**src/rtl/symbol_mapper.sv**
```systemverilog
// symbol_mapper: unpacks bytes LSB-first into BPSK/QPSK symbols and maps
// each symbol to a Q1.15 constellation point {I, Q} on a valid/ready stream.
module symbol_mapper #(
  parameter logic [15:0] AMP_BPSK    = 16'h7FFF,
  parameter logic [15:0] AMP_QPSK    = 16'h5A82,
  parameter int          SYM_COUNT_W = 32
) (
  input  logic                   clk_bb,
  input  logic                   rst,
  input  logic                   ctrl_enable,
  input  logic                   ctrl_bypass,
  input  logic [2:0]             ctrl_mode,
  input  logic                   ctrl_sw_reset,
  input  logic                   in_valid,
  output logic                   in_ready,
  input  logic                   in_last,
  input  logic [7:0]             in_data,
  output logic                   out_valid,
  input  logic                   out_ready,
  output logic                   out_last,
  output logic [31:0]            out_data,
  output logic [SYM_COUNT_W-1:0] sym_count,
  output logic                   busy
);

  localparam logic [15:0] NEG_BPSK = 16'(~AMP_BPSK + 16'd1);
  localparam logic [15:0] NEG_QPSK = 16'(~AMP_QPSK + 16'd1);

  logic [7:0]  byte_buf;
  logic        have_byte;
  logic [3:0]  bits_left;
  logic        k_lat;      // 1 = two bits per symbol (QPSK)
  logic        last_lat;

  logic        adv;
  logic        emit;
  logic        accept;
  logic        last_sym;
  logic        need2;
  logic [3:0]  k_num;
  logic        b0;
  logic        b1;
  logic [15:0] map_i;
  logic [15:0] map_q;

  // Handshake qualifiers and the constellation lookup for the current symbol.
  always_comb begin
    need2    = ~ctrl_bypass & ctrl_mode[0];
    k_num    = k_lat ? 4'd2 : 4'd1;
    adv      = ~out_valid | out_ready;
    emit     = have_byte & adv;
    last_sym = (bits_left == k_num);
    // in_ready is gated by rst so the port reads 0 while reset is held.
    in_ready = ~rst & ctrl_enable & (~have_byte | (last_sym & adv));
    accept   = in_valid & in_ready;
    busy     = have_byte | out_valid;
    b0       = byte_buf[0];
    b1       = k_lat & byte_buf[1];
    if (k_lat) begin
      map_i = b0 ? NEG_QPSK : AMP_QPSK;
      map_q = b1 ? NEG_QPSK : AMP_QPSK;
    end else begin
      map_i = b0 ? NEG_BPSK : AMP_BPSK;
      map_q = 16'h0000;
    end
  end

  // Byte holding register: load on accept, shift out on each emitted symbol.
  always_ff @(posedge clk_bb or posedge rst) begin
    if (rst) begin
      byte_buf  <= 8'h00;
      have_byte <= 1'b0;
      bits_left <= 4'd0;
      k_lat     <= 1'b0;
      last_lat  <= 1'b0;
    end else if (ctrl_sw_reset) begin
      have_byte <= 1'b0;
      bits_left <= 4'd0;
      last_lat  <= 1'b0;
    end else if (accept) begin
      byte_buf  <= in_data;
      bits_left <= 4'd8;
      have_byte <= 1'b1;
      k_lat     <= need2;
      last_lat  <= in_last;
    end else if (emit) begin
      byte_buf  <= k_lat ? {2'b00, byte_buf[7:2]} : {1'b0, byte_buf[7:1]};
      bits_left <= bits_left - k_num;
      if (last_sym) have_byte <= 1'b0;
    end
  end

  // Output register: new symbol whenever the slot is free, hold while stalled.
  always_ff @(posedge clk_bb or posedge rst) begin
    if (rst) begin
      out_valid <= 1'b0;
      out_last  <= 1'b0;
      out_data  <= 32'h0;
    end else if (ctrl_sw_reset) begin
      out_valid <= 1'b0;
      out_last  <= 1'b0;
    end else if (emit) begin
      out_valid <= 1'b1;
      out_data  <= {map_i, map_q};
      out_last  <= last_sym & last_lat;
    end else if (out_ready) begin
      out_valid <= 1'b0;
      out_last  <= 1'b0;
    end
  end

  // Count every symbol handed downstream; survives the datapath flush.
  always_ff @(posedge clk_bb or posedge rst) begin
    if (rst) begin
      sym_count <= '0;
    end else if (out_valid & out_ready) begin
      sym_count <= sym_count + {{(SYM_COUNT_W-1){1'b0}}, 1'b1};
    end
  end

endmodule

```
**config.mk**
```make
export PLATFORM = asap7
export DESIGN_NAME = symbol_mapper
export DESIGN_NICKNAME = d
export VERILOG_FILES = /design/src/rtl/symbol_mapper.sv
export SDC_FILE = /design/constraint.sdc
export NUM_CORES = 1
export LEC_CHECK = 0
export BUFFER_PORTS_ARGS = -buffer_cell BUFx2_ASAP7_75t_R
export CELL_PAD_IN_SITES_DETAIL_PLACEMENT = 1
export CELL_PAD_IN_SITES_GLOBAL_PLACEMENT = 1
export CORE_ASPECT_RATIO = 2
export CORE_UTILIZATION = 43
export CORNER = BC
export CTS_CLUSTER_DIAMETER = 50
export DETAILED_ROUTE_END_ITERATION = 6
export GPL_TIMING_DRIVEN = 0
export PLACE_DENSITY_LB_ADDON = 0.1
export SETUP_SLACK_MARGIN = 15.0
export SLEW_MARGIN = 40
export SYNTH_ARGS = -nofsm -noshare
export SYNTH_HDL_FRONTEND = slang
export SYNTH_SLANG_ARGS = --single-unit
export TNS_END_PERCENT = 1
```
**constraint.sdc**
```tcl
# times in ps, capacitances in fF
create_clock -name clk_bb -period 262 [get_ports clk_bb]
set_input_delay 39.3 -clock clk_bb [delete_from_list [all_inputs] [get_ports clk_bb]]
set_output_delay 39.3 -clock clk_bb [all_outputs]
set_load 5 [all_outputs]
```
; ---- Word level (Yosys, flattened, before mapping)
; Index checks and enable logic that the tools add are counted.
[classes]
n_eq_ne = 1
add_sub_neg = 2
mux = 23
bitwise = 17
reduce_logical = 9
[ops]
columns = cell, n
row1 = $mux W16, 5
row2 = $add A32 B1 Y32 const B, 1
row3 = $mux W8, 2
row4 = $mux W4, 3
row5 = $mux W1, 11
row6 = $and A1 B1 Y1, 9
row7 = $reduce_bool A3 Y1, 3
row8 = $reduce_and A2 Y1, 4
row9 = $mux W7, 1
row10 = $not A1 Y1, 5
row11 = $eq A4 B2 Y1, 1
row12 = $reduce_bool A2 Y1, 2
row13 = $sub A4 B2 Y4, 1
row14 = $or A1 B1 Y1, 3
row15 = $mux W2, 1
[totals]
input_bits = 19
word_cells = 61
reg_bits = 81
out_inout_bits = 68

; ---- Depth between registers and ports, before layout
; Gate-level depths: netlist of the first run.
[logic_depth]
depth_word = 8
mapped_depth = 7
depth_no_buf = 5

; ---- Least setup slack after synthesis of the first run
; Ideal clock, no wire load.
[synth_path]
path_type = input -> output
start = input port rst
end = output port in_ready
path_stages = 2
slack_ps = 8.5
path_buffers = 0
arrival_ps = 214.2
cell_sequence = INVx1 AND3x1
[synth_via]
elab_chain_cells = 3
[synth_lines]
columns = item, line
row1 = "start, declared", 9  ; input logic rst,
row2 = $not A1 Y1, 54  ; in_ready = ~rst & ctrl_enable & (~have_byte | (last_sym & adv));
row3 = $and A1 B1 Y1 (2 in series), 54
row4 = "end, declared", 15  ; output logic in_ready,
; No other way between the ends.

; ---- Final worst setup path of the first run
[layout_path]
start = register k_lat
end = output port in_ready
[layout_via]
elab_chain_cells = 5
[layout_lines]
columns = item, line
row1 = "start, declared", 32  ; logic k_lat;
row2 = "start signal, assigned", 84  ; k_lat <= need2;
row3 = $mux W2, 49  ; k_num = k_lat ? 4'd2 : 4'd1;
row4 = $eq A4 B2 Y1, 52  ; last_sym = (bits_left == k_num);
row5 = $and A1 B1 Y1, 54
row6 = $or A1 B1 Y1, 54
row7 = $and A1 B1 Y1, 54
; No other way between the ends.

==> metrics.txt, run 1 <==
Tcrit/Tclk final=92.1%; Seq/Total Area, Yosys=46.9%; post-placement cell count=557; Max Slew Vio Count=0; DRT Wirelength=986 um; CP required=223 ps; hpwl dp=786 um; crit end category=output pin; R2R cell count=6; drt first pass iters=3; vias per cell=5.54; post-route cell area=60.4 um2; worst slack at placement=25.5 ps; clk slew on worst S/H paths=16 ps; Initial Util=44.5%; type of the worst setup path=flip-flop to output pin; Buffers on Ports=82; DRT antenna net count=0; Diodes inserted=0; Max transition margin=86.1%; Clock Sinks=57; Worst path slowest cell=DFFASRHQNx1; TritonCTS clock tree=done; FF-to-FF End=sym_count[31]$_DFFE_PP0P_; Post-route DRC=0; worst hold-check path type=input port to asynchronous set/reset pin; cell taking the most area after synthesis=DFFASRHQNx1; Synth Area per Inst=0.147 um2; Pleak=29.5 nW; pin count of the biggest net entering global routing=59; peak supply drop=4.33 mV; Setup crit start kind=flip-flop; Placement Cell Area=57.6 um2; share of the synthesized area in the top cell type=46.9%; CP peak stage delay=47 ps; FMAX=4.14 GHz; later-pin clock latency in the skew report=46 ps; overall routing resource usage=8.03%; Power, Total=1.33 mW; Ports=87; Core ar.=104 um2; status=complete, no violations; Worst Setup Slack, final=20.7 ps; CTS max path bufs=2; row cnt=53; Die X=9.32 um; Critical Path, Cell by Cell=BUFx3 -> OR3x1 -> AO21x1 -> OAI21x1 -> AND3x1 -> BUFx3; cell count after synthesis=313; Worst R2R Start=sym_count[19]$_DFFE_PP0P_; DIE AREA=155 um2; die height=16.6 um; endpoints failing setup=0; fin crit period=241 ps; NumNets Final=486; leading post-synthesis cells by cell area=DFFASRHQNx1, XNOR2x2, INVx1; final hold vios=0; register bit total from synthesis=57; CTS root buf=BUFx4; H-tree depth=3; Finished Layout Cells=578; Synth cell types=31; top_reg_cell synth=DFFASRHQNx1; RSZ-0062 raised after global routing=yes; CP dominant cell by count=BUFx3; Synth top cells by count=DFFASRHQNx1, INVx1, BUFx2, XNOR2x2, NAND2x1; per-cell routed wire length=1.71 um; Worst-Margin Slew=44.5 ps; clk_skew=2.75 ps; vias in the first global route=3,320; global route overflow=0; Synth warnings=1; hold_buf cts=0; post-route core utilization=58.4%; share of cells above drive strength 1=41.3%; first-pass GRT wire length=1.58 mm; WHS=1.60 ps; setup tns final=0 ps; Critical Path AT=202 ps; Area Growth Syn to Fin=31.3%; GPL Wtd Cong=0.546; Post-synth ARST share=100%; R2R setup slack=22 ps; Via Count=3,204; CP max FO=3; Power Dens Cells=22,100 nW/um2; max-cap violation count=0; mapped cell area=46.0 um2; Num CTS Buffers=9; drt initial violations=16
[cell families (layout without fill, tap and decap cells)]
kind of cell,Yosys count,in the layout,share of synthesized area (%)
flip-flops,57,57,46.9
buffers and inverters,92,195,11.3
AND/OR/NAND/NOR,80,80,16.4
XOR/XNOR,29,29,10.2
AO/OA/AOI/OAI,53,53,15.0
other,2,58,0.190
[power breakdown]
part / switching [mW] / internal [mW]
combinational: 0.351 / 0.249
clock: 0.128 / 0.173
sequential: 0.0624 / 0.369
total: 0.542 / 0.791
[cell usage in the layout (no fill, tap or decap), types with 3 or more instances in the layout]
| cell type | Yosys | layout |
|---|---|---|
| AND2x2 | 9 | 9 |
| AND3x1 | 8 | 8 |
| AO21x1 | 6 | 6 |
| AOI211x1 | 8 | 8 |
| AOI21x1 | 9 | 9 |
| AOI221x1 | 6 | 6 |
| BUFx2 | 33 | 114 |
| BUFx3 | 0 | 4 |
| BUFx4 | 0 | 9 |
| DFFASRHQNx1 | 57 | 57 |
| INVx1 | 57 | 56 |
| NAND2x1 | 19 | 19 |
| NOR2x1 | 3 | 3 |
| OA211x2 | 3 | 3 |
| OA21x2 | 9 | 9 |
| OAI21x1 | 9 | 9 |
| OR2x2 | 4 | 4 |
| OR3x1 | 18 | 18 |
| OR4x1 | 7 | 7 |
| OR5x1 | 6 | 6 |
| TIEHIx1 | 1 | 57 |
| XNOR2x2 | 27 | 27 |
[cell type report]
type	instances	area, um2
clock buffers	13	1.74
tie cells	58	2.54
fillers	762	43.1
flip-flops and latches	57	21.6
inverters	57	2.51
clock inverters	3	0.233
multi-input cells	162	19.1
repair buffers	87	6.90
plain buffers	35	2.70
well taps	106	3.09
[worst max-delay path: cells and delay by family (launching register included)]
family / cells / cell delay (ps)
AOI/OAI and AO/OA: 2 / 32
buffers and inverters: 2 / 35
DFF: 1 / 47
and+or+nand+nor: 2 / 41
[what timing repair did]
item / 4_1_cts / 5_1_grt
setup buffers: 1 / 2
hold endpoints to repair: 0 / 0
endpoints found under the setup margin: 1 / 1
gates resized for setup: 1 / 0
[how the worst max path moves through the flow]
stage,start,cells past startpoint,end,slack [ps]
CTS,k_lat$_DFFE_PP0P_,6,in_ready,16
detailed placement,sym_count[19]$_DFFE_PP0P_,6,sym_count[31]$_DFFE_PP0P_,26
global route,k_lat$_DFFE_PP0P_,6,in_ready,14
floorplan,sym_count[19]$_DFFE_PP0P_,6,sym_count[31]$_DFFE_PP0P_,39
global placement,sym_count[19]$_DFFE_PP0P_,6,sym_count[31]$_DFFE_PP0P_,28
finish,k_lat$_DFFE_PP0P_,6,in_ready,21
[state kept, by name (all words and copies together), names as in the netlist]
register / cells
out_last: 1
byte_buf: 8
k_lat: 1
bits_left: 4
sym_count: 32
last_lat: 1
out_valid: 1
out_data: 8
have_byte: 1
[metal layers]
| layer | vias up | GRT usage, % | wire [um] |
|---|---|---|---|
| M7 | - | 0 | 0 |
| M5 | 0 | 3.00 | 40 |
| M4 | 51 | 2.40 | 54 |
| M1 | 1241 | - | - |
| M6 | 0 | 0 | 0 |
| M3 | 144 | 19.7 | 590 |
| M2 | 1768 | 13.4 | 301 |
Note: power is estimated with default switching activity, not from simulation.
==> run 2, diff against run 1 <==
Settings changed: CORE_UTILIZATION 43 to 25.
==> run 2 against run 1 <==
  * Count of clock-buffer cells in the layout grew 2
  * Fmax is essentially flat
  * Core utilization shrank 24 points
  * Clock power shrank 5%
  * Clock skew grew 0.39 ps
  * Sequential share of layout area shrank 0.49 points
  * Sequential power is essentially flat
  * Power shrank 1.2%
  * Highest routed layer unchanged
==> metrics.txt, run 2 (synthesis results as in run 1) <==
GPL Wtd Cong=0.514 (-5.9%); Power, Total=1.32 mW (-1.2%); row cnt=70 (+32%); Via Count=3,165 (-1.2%); WL M3=577 um (-2.2%); H-tree depth=3 (unchanged); Buffers on Ports=82 (unchanged); Post-route DRC=0 (unchanged); most frequent cells in the layout=BUFx2, DFFASRHQNx1, TIEHIx1; DRT antenna net count=0 (unchanged); Power Dens Cells=21,500 nW/um2 (-2.6%); Fill cells=1,101 (+44%); hpwl dp=843 um (+7.3%); Diodes inserted=0 (unchanged); Max Slew Vio Count=0 (unchanged); worst slack at placement=23.7 ps (-1.84 ps); Ports=87 (unchanged); Largest regs=sym_count (32), byte_buf (8), out_data (8); post-placement cell count=593 (+6.5%); vias per cell=5.16 (-6.9%); per-cell routed wire length=1.71 um (+0.32%); RSZ-0062 raised after global routing=yes; Area Growth Syn to Fin=33.2%; post-route core utilization=33.9% (-24 points); max-cap violation count=0 (unchanged); WL M2=354 um (+18%); fin crit period=241 ps (-0.0735 ps); crit end category=output pin; Multi-input gate area=19.1 um2 (unchanged); pin count of the biggest net entering global routing=25 (-58%); worst hold-check path type=input port to flip-flop; CTS root buf=BUFx4; Max transition margin=75.9% (-10 points); Die X=11.6 um (+24%); Core ar.=181 um2 (+74%); post-route cell area=61.3 um2 (+1.4%); overall routing resource usage=5.46% (-2.6 points); vias in the first global route=3,252 (-2.0%); peak supply drop=4.65 mV (+7.6%); Biggest register=sym_count; FMAX=4.15 GHz (about the same); drt first pass iters=4 (+1); Worst Setup Slack, final=20.8 ps (+0.0735 ps); clk_skew=3.14 ps (+0.387 ps); Tcrit/Tclk final=92.1% (about the same); Pleak=29.3 nW (-0.46%); Finished Layout Cells=613 (+6.1%); DIE AREA=246 um2 (+59%); share of cells above drive strength 1=41.4% (+0.12 points); hold_buf cts=0 (unchanged); Setup crit start kind=flip-flop; CP required=223 ps (about the same); Placement Cell Area=59.1 um2 (+2.6%); CP max FO=3 (unchanged); Clock Sinks=57 (unchanged); Critical Path AT=202 ps (about the same); endpoints failing setup=0 (unchanged); WHS=6.08 ps (+4.49 ps); type of the worst setup path=flip-flop to output pin; Num CTS Buffers=9 (unchanged); most common cell after layout, fill and taps aside=BUFx2; clk slew on worst S/H paths=16 ps (about the same); final hold vios=0 (unchanged); Initial Util=25.5% (-19 points); Largest register FFs=32 (unchanged); storage element area=21.6 um2 (unchanged); DRT Wirelength=1.05 mm (+6.4%); status=complete, no violations; later-pin clock latency in the skew report=46 ps (about the same); drt initial violations=43 (+27); die height=21.2 um (+27%); global route overflow=0 (unchanged); TritonCTS clock tree=done; M4 WL=69 um (+28%); CTS max path bufs=2 (unchanged); first-pass GRT wire length=1.68 mm (+6.3%); setup tns final=0 ps (unchanged); Worst-Margin Slew=77.2 ps (+32.7 ps); NumNets Final=487 (+0.21%)
run 2: changes by cell type in the layout (fill, tap and decap cells not counted), sizes merged:
cell  delta
INV      -2
BUF      +3
run 2: worst max-delay path, cell delays in order, from the launching register on:
cell	delay, ps
DFFASRHQNx1	47
BUFx3	18
OR3x1	21
AO21x1	20
OAI21x1	12
AND3x1	19
BUFx3	17
run 2: final timing paths:
check / slack (ps) / from / depth (start not counted) / to
max: 21 / k_lat$_DFFE_PP0P_ / 6 / in_ready
min: 6 / ctrl_sw_reset / 2 / have_byte$_DFFE_PP0P_
max in group asynchronous: 194 / rst / 3 / sym_count[6]$_DFFE_PP0P_
min reg2reg: 38 / out_data[15]$_DFFE_PP0P_ / 1 / out_data[15]$_DFFE_PP0P_
min in group asynchronous: 10 / rst / 2 / have_byte$_DFFE_PP0P_
max reg2reg: 24 / sym_count[11]$_DFFE_PP0P_ / 5 / sym_count[22]$_DFFE_PP0P_
run 2: report_power, final:
part | internal, mW | switching, mW | total, mW
clock | 0.166 | 0.121 | 0.287
sequential | 0.369 | 0.0612 | 0.430
combinational | 0.249 | 0.350 | 0.599
run 2: timing repair:
item / 4_1_cts / 5_1_grt
setup endpoints to repair: 1 / 3
pin swaps: 0 / 2
setup buffers: 2 / 2
resized for setup: 1 / 0
gates cloned: 0 / 0
run 2: final cells by class:
| cell class | count | share of cell area, % |
|---|---|---|
| flip-flops and latches | 57 | 35.3 |
| clock inverters | 1 | 0.119 |
| well taps | 140 | 6.66 |
| plain buffers | 35 | 4.40 |
| repair buffers | 88 | 11.2 |
| inverters | 57 | 4.09 |
| multi-input cells | 162 | 31.2 |
| clock buffers | 15 | 2.90 |
| tie cells | 58 | 4.14 |
run 2: layer usage:
metal	up-vias	track usage, %	part of all wire, %
M7	-	0	0
M6	0	0	0
M5	0	2.61	4.5
M4	45	1.74	6.6
M3	141	12.3	55
M2	1734	9.76	34
M1	1245	-	-
==> run 3, diff against run 2 <==
Settings changed: GPL_TIMING_DRIVEN 0 to default.
==> run 3 against run 2 <==
  * First-iteration DRC count increased by 4.7%
  * Setup slack improved by 3.6 ps
  * Cell count decreased by 4.4%
  * Register-to-register slack about the same
  * Highest routed layer unchanged
  * Global-route usage decreased by 0.11 points
  * Clock skew decreased by 0.27 ps
  * Largest cell class unchanged
  * Sequential power about the same
  * Hold slack improved by 1.0 ps
  * Fmax increased by 1.5%
  * Count of clock-buffer cells in the layout decreased by 1
  * Core utilization decreased by 1.4 points
  * Sequential share of layout area increased by 1.5 points
==> metrics.txt, run 3 (synthesis results as in run 1) <==
status=complete, no violations; per-cell routed wire length=1.77 um (+3.3%); DRT antenna net count=0 (unchanged); final hold vios=0 (unchanged); Power Internal=701 uW (-11%); vias per cell=5.33 (+3.2%); Finished Layout Cells=586 (-4.4%); worst hold-check path type=input port to flip-flop; FMAX=4.21 GHz (+1.5%); Crit path max-delay family=flip-flops; GPL Wtd Cong=0.514 (about the same); global route overflow=0 (unchanged); Initial Util=25.5% (unchanged); CP peak stage delay=50 ps (+4 ps); NumNets Final=462 (-5.1%); Biggest register=sym_count; switching pwr=510 uW (-4.1%); Buffers on Ports=83 (+1.2%); post-placement cell count=566 (-4.6%); type of the worst setup path=flip-flop to output pin; worst path bufs/invs=2 (unchanged); most frequent cells in the layout=BUFx2, DFFASRHQNx1, TIEHIx1; hold_buf cts=0 (unchanged); Die X=11.6 um (unchanged); later-pin clock latency in the skew report=46 ps (about the same); most common cell after layout, fill and taps aside=BUFx2; endpoints failing setup=0 (unchanged); CP required=223 ps (about the same); first-pass GRT wire length=1.66 mm (-1.3%); pin count of the biggest net entering global routing=58 (+130%); die height=21.2 um (unchanged); Diodes inserted=0 (unchanged); CTS root buf=BUFx4; WHS=7.12 ps (+1.04 ps); Largest register FFs=32 (unchanged); share of cells above drive strength 1=37.9% (-3.5 points); Critical Path, Cell by Cell=INVx1 -> OR3x1 -> AO21x1 -> OAI21x1 -> AND3x1 -> BUFx3; Core ar.=181 um2 (unchanged); row cnt=70 (unchanged); CTS max path bufs=2 (unchanged); CP max FO=4 (+1); Max Slew Vio Count=0 (unchanged); Clock Sinks=57 (unchanged); Max transition margin=56.9% (-19 points); vias in the first global route=3,171 (-2.5%); Critical Path AT=198 ps (-4 ps); fin crit period=238 ps (-3.59 ps); Comb power frac=44.3% (-1.2 points); setup tns final=0 ps (unchanged); Power, Total=1.21 mW (-8.0%); Area Growth Syn to Fin=27.6%; Worst-Margin Slew=138 ps (+60.7 ps); Via Count=3,121 (-1.4%); Num CTS Buffers=9 (unchanged); drt initial violations=45 (+4.7%); Setup crit start kind=flip-flop; Pleak=27.3 nW (-6.8%); Worst path slowest cell=DFFASRHQNx1; RSZ-0062 raised after global routing=no; max-cap violation count=0 (unchanged); DIE AREA=246 um2 (unchanged); Tcrit/Tclk final=90.7% (-1.4 points); drt first pass iters=2 (-2); Power Dens Cells=20,600 nW/um2 (-4.0%); switching fraction of total power=42.1% (+1.7 points); DRT Wirelength=1.04 mm (-1.2%); Largest regs=sym_count (32), byte_buf (8), out_data (8); hpwl dp=797 um (-5.5%); H-tree depth=3 (unchanged); share of power burned in registers=35.7% (+3.0 points); clock share of power=20.1% (-1.7 points); overall routing resource usage=5.35% (-0.11 points); Worst Setup Slack, final=24.4 ps (+3.59 ps); clk_skew=2.87 ps (-0.271 ps); peak supply drop=4.33 mV (-7.0%); TritonCTS clock tree=done; crit end category=output pin; clk slew on worst S/H paths=15 ps (about the same); Ports=87 (unchanged); worst slack at placement=26.7 ps (+3.06 ps); Post-route DRC=0 (unchanged)
## run 3: cell count changes in the layout (fill, tap and decap cells not counted), sizes merged
cell / previous run / this run
BUF: 138 / 112
INV: 58 / 57
## run 3: area by class of cell
class,count,area [um2]
repair buffers,98,7.38
clock buffers,14,1.49
inverters,57,2.51
fillers,1053,122
well taps,140,4.08
tie cells,58,2.54
multi-input cells,162,19.1
flip-flops and latches,57,21.6
## run 3: stage by stage
step                area (um2)  utilization (%)
finish                    58.7             32.5
global route              58.7             32.5
CTS                       58.4             32.3
detailed placement        56.7             31.4
global placement          56.7             31.4
floorplan                 48.5                -
## run 3: metal layers
| metal | global-route usage, % | vias up | share of wire [%] | routed length, um |
|---|---|---|---|---|
| M3 | 12.3 | 138 | 56 | 581 |
| M6 | 0 | 0 | 0 | 0 |
| M5 | 2.25 | 0 | 3.8 | 39 |
| M4 | 1.79 | 46 | 6.6 | 68 |
| M1 | - | 1190 | - | - |
| M7 | 0 | - | 0 | 0 |
| M2 | 9.52 | 1747 | 33 | 346 |
## run 3: what timing repair did
action                     in CTS  in global routing
resized for setup               0                  1
setup buffers                   2                  4
pin swaps                       0                  1
setup endpoints to repair       1                  1
## run 3: final timing paths
| kind | from | to | slack [ps] | cells past startpoint |
|---|---|---|---|---|
| worst max-delay path | bits_left[1]$_DFFE_PP0P_ | in_ready | 24 | 6 |
| worst min-delay path | in_data[7] | byte_buf[7]$_DFFE_PP0P_ | 7 | 2 |
| worst max register to register | sym_count[12]$_DFFE_PP0P_ | sym_count[22]$_DFFE_PP0P_ | 25 | 5 |
| worst min register to register | out_data[15]$_DFFE_PP0P_ | out_data[15]$_DFFE_PP0P_ | 40 | 1 |
| max in group asynchronous | rst | sym_count[11]$_DFFE_PP0P_ | 193 | 3 |
| min in group asynchronous | rst | byte_buf[7]$_DFFE_PP0P_ | 36 | 3 |
## run 3: power by group through the flow
stage,Sequential (mW),Combinational (mW),Clock [mW]
5_1_grt,0.437,0.561,0.261
3_3_place_gp,0.440,0.533,0
4_1_cts,0.433,0.540,0.251
2_1_floorplan,0.431,0.444,0
3_5_place_dp,0.440,0.535,0
6_report,0.432,0.536,0.243
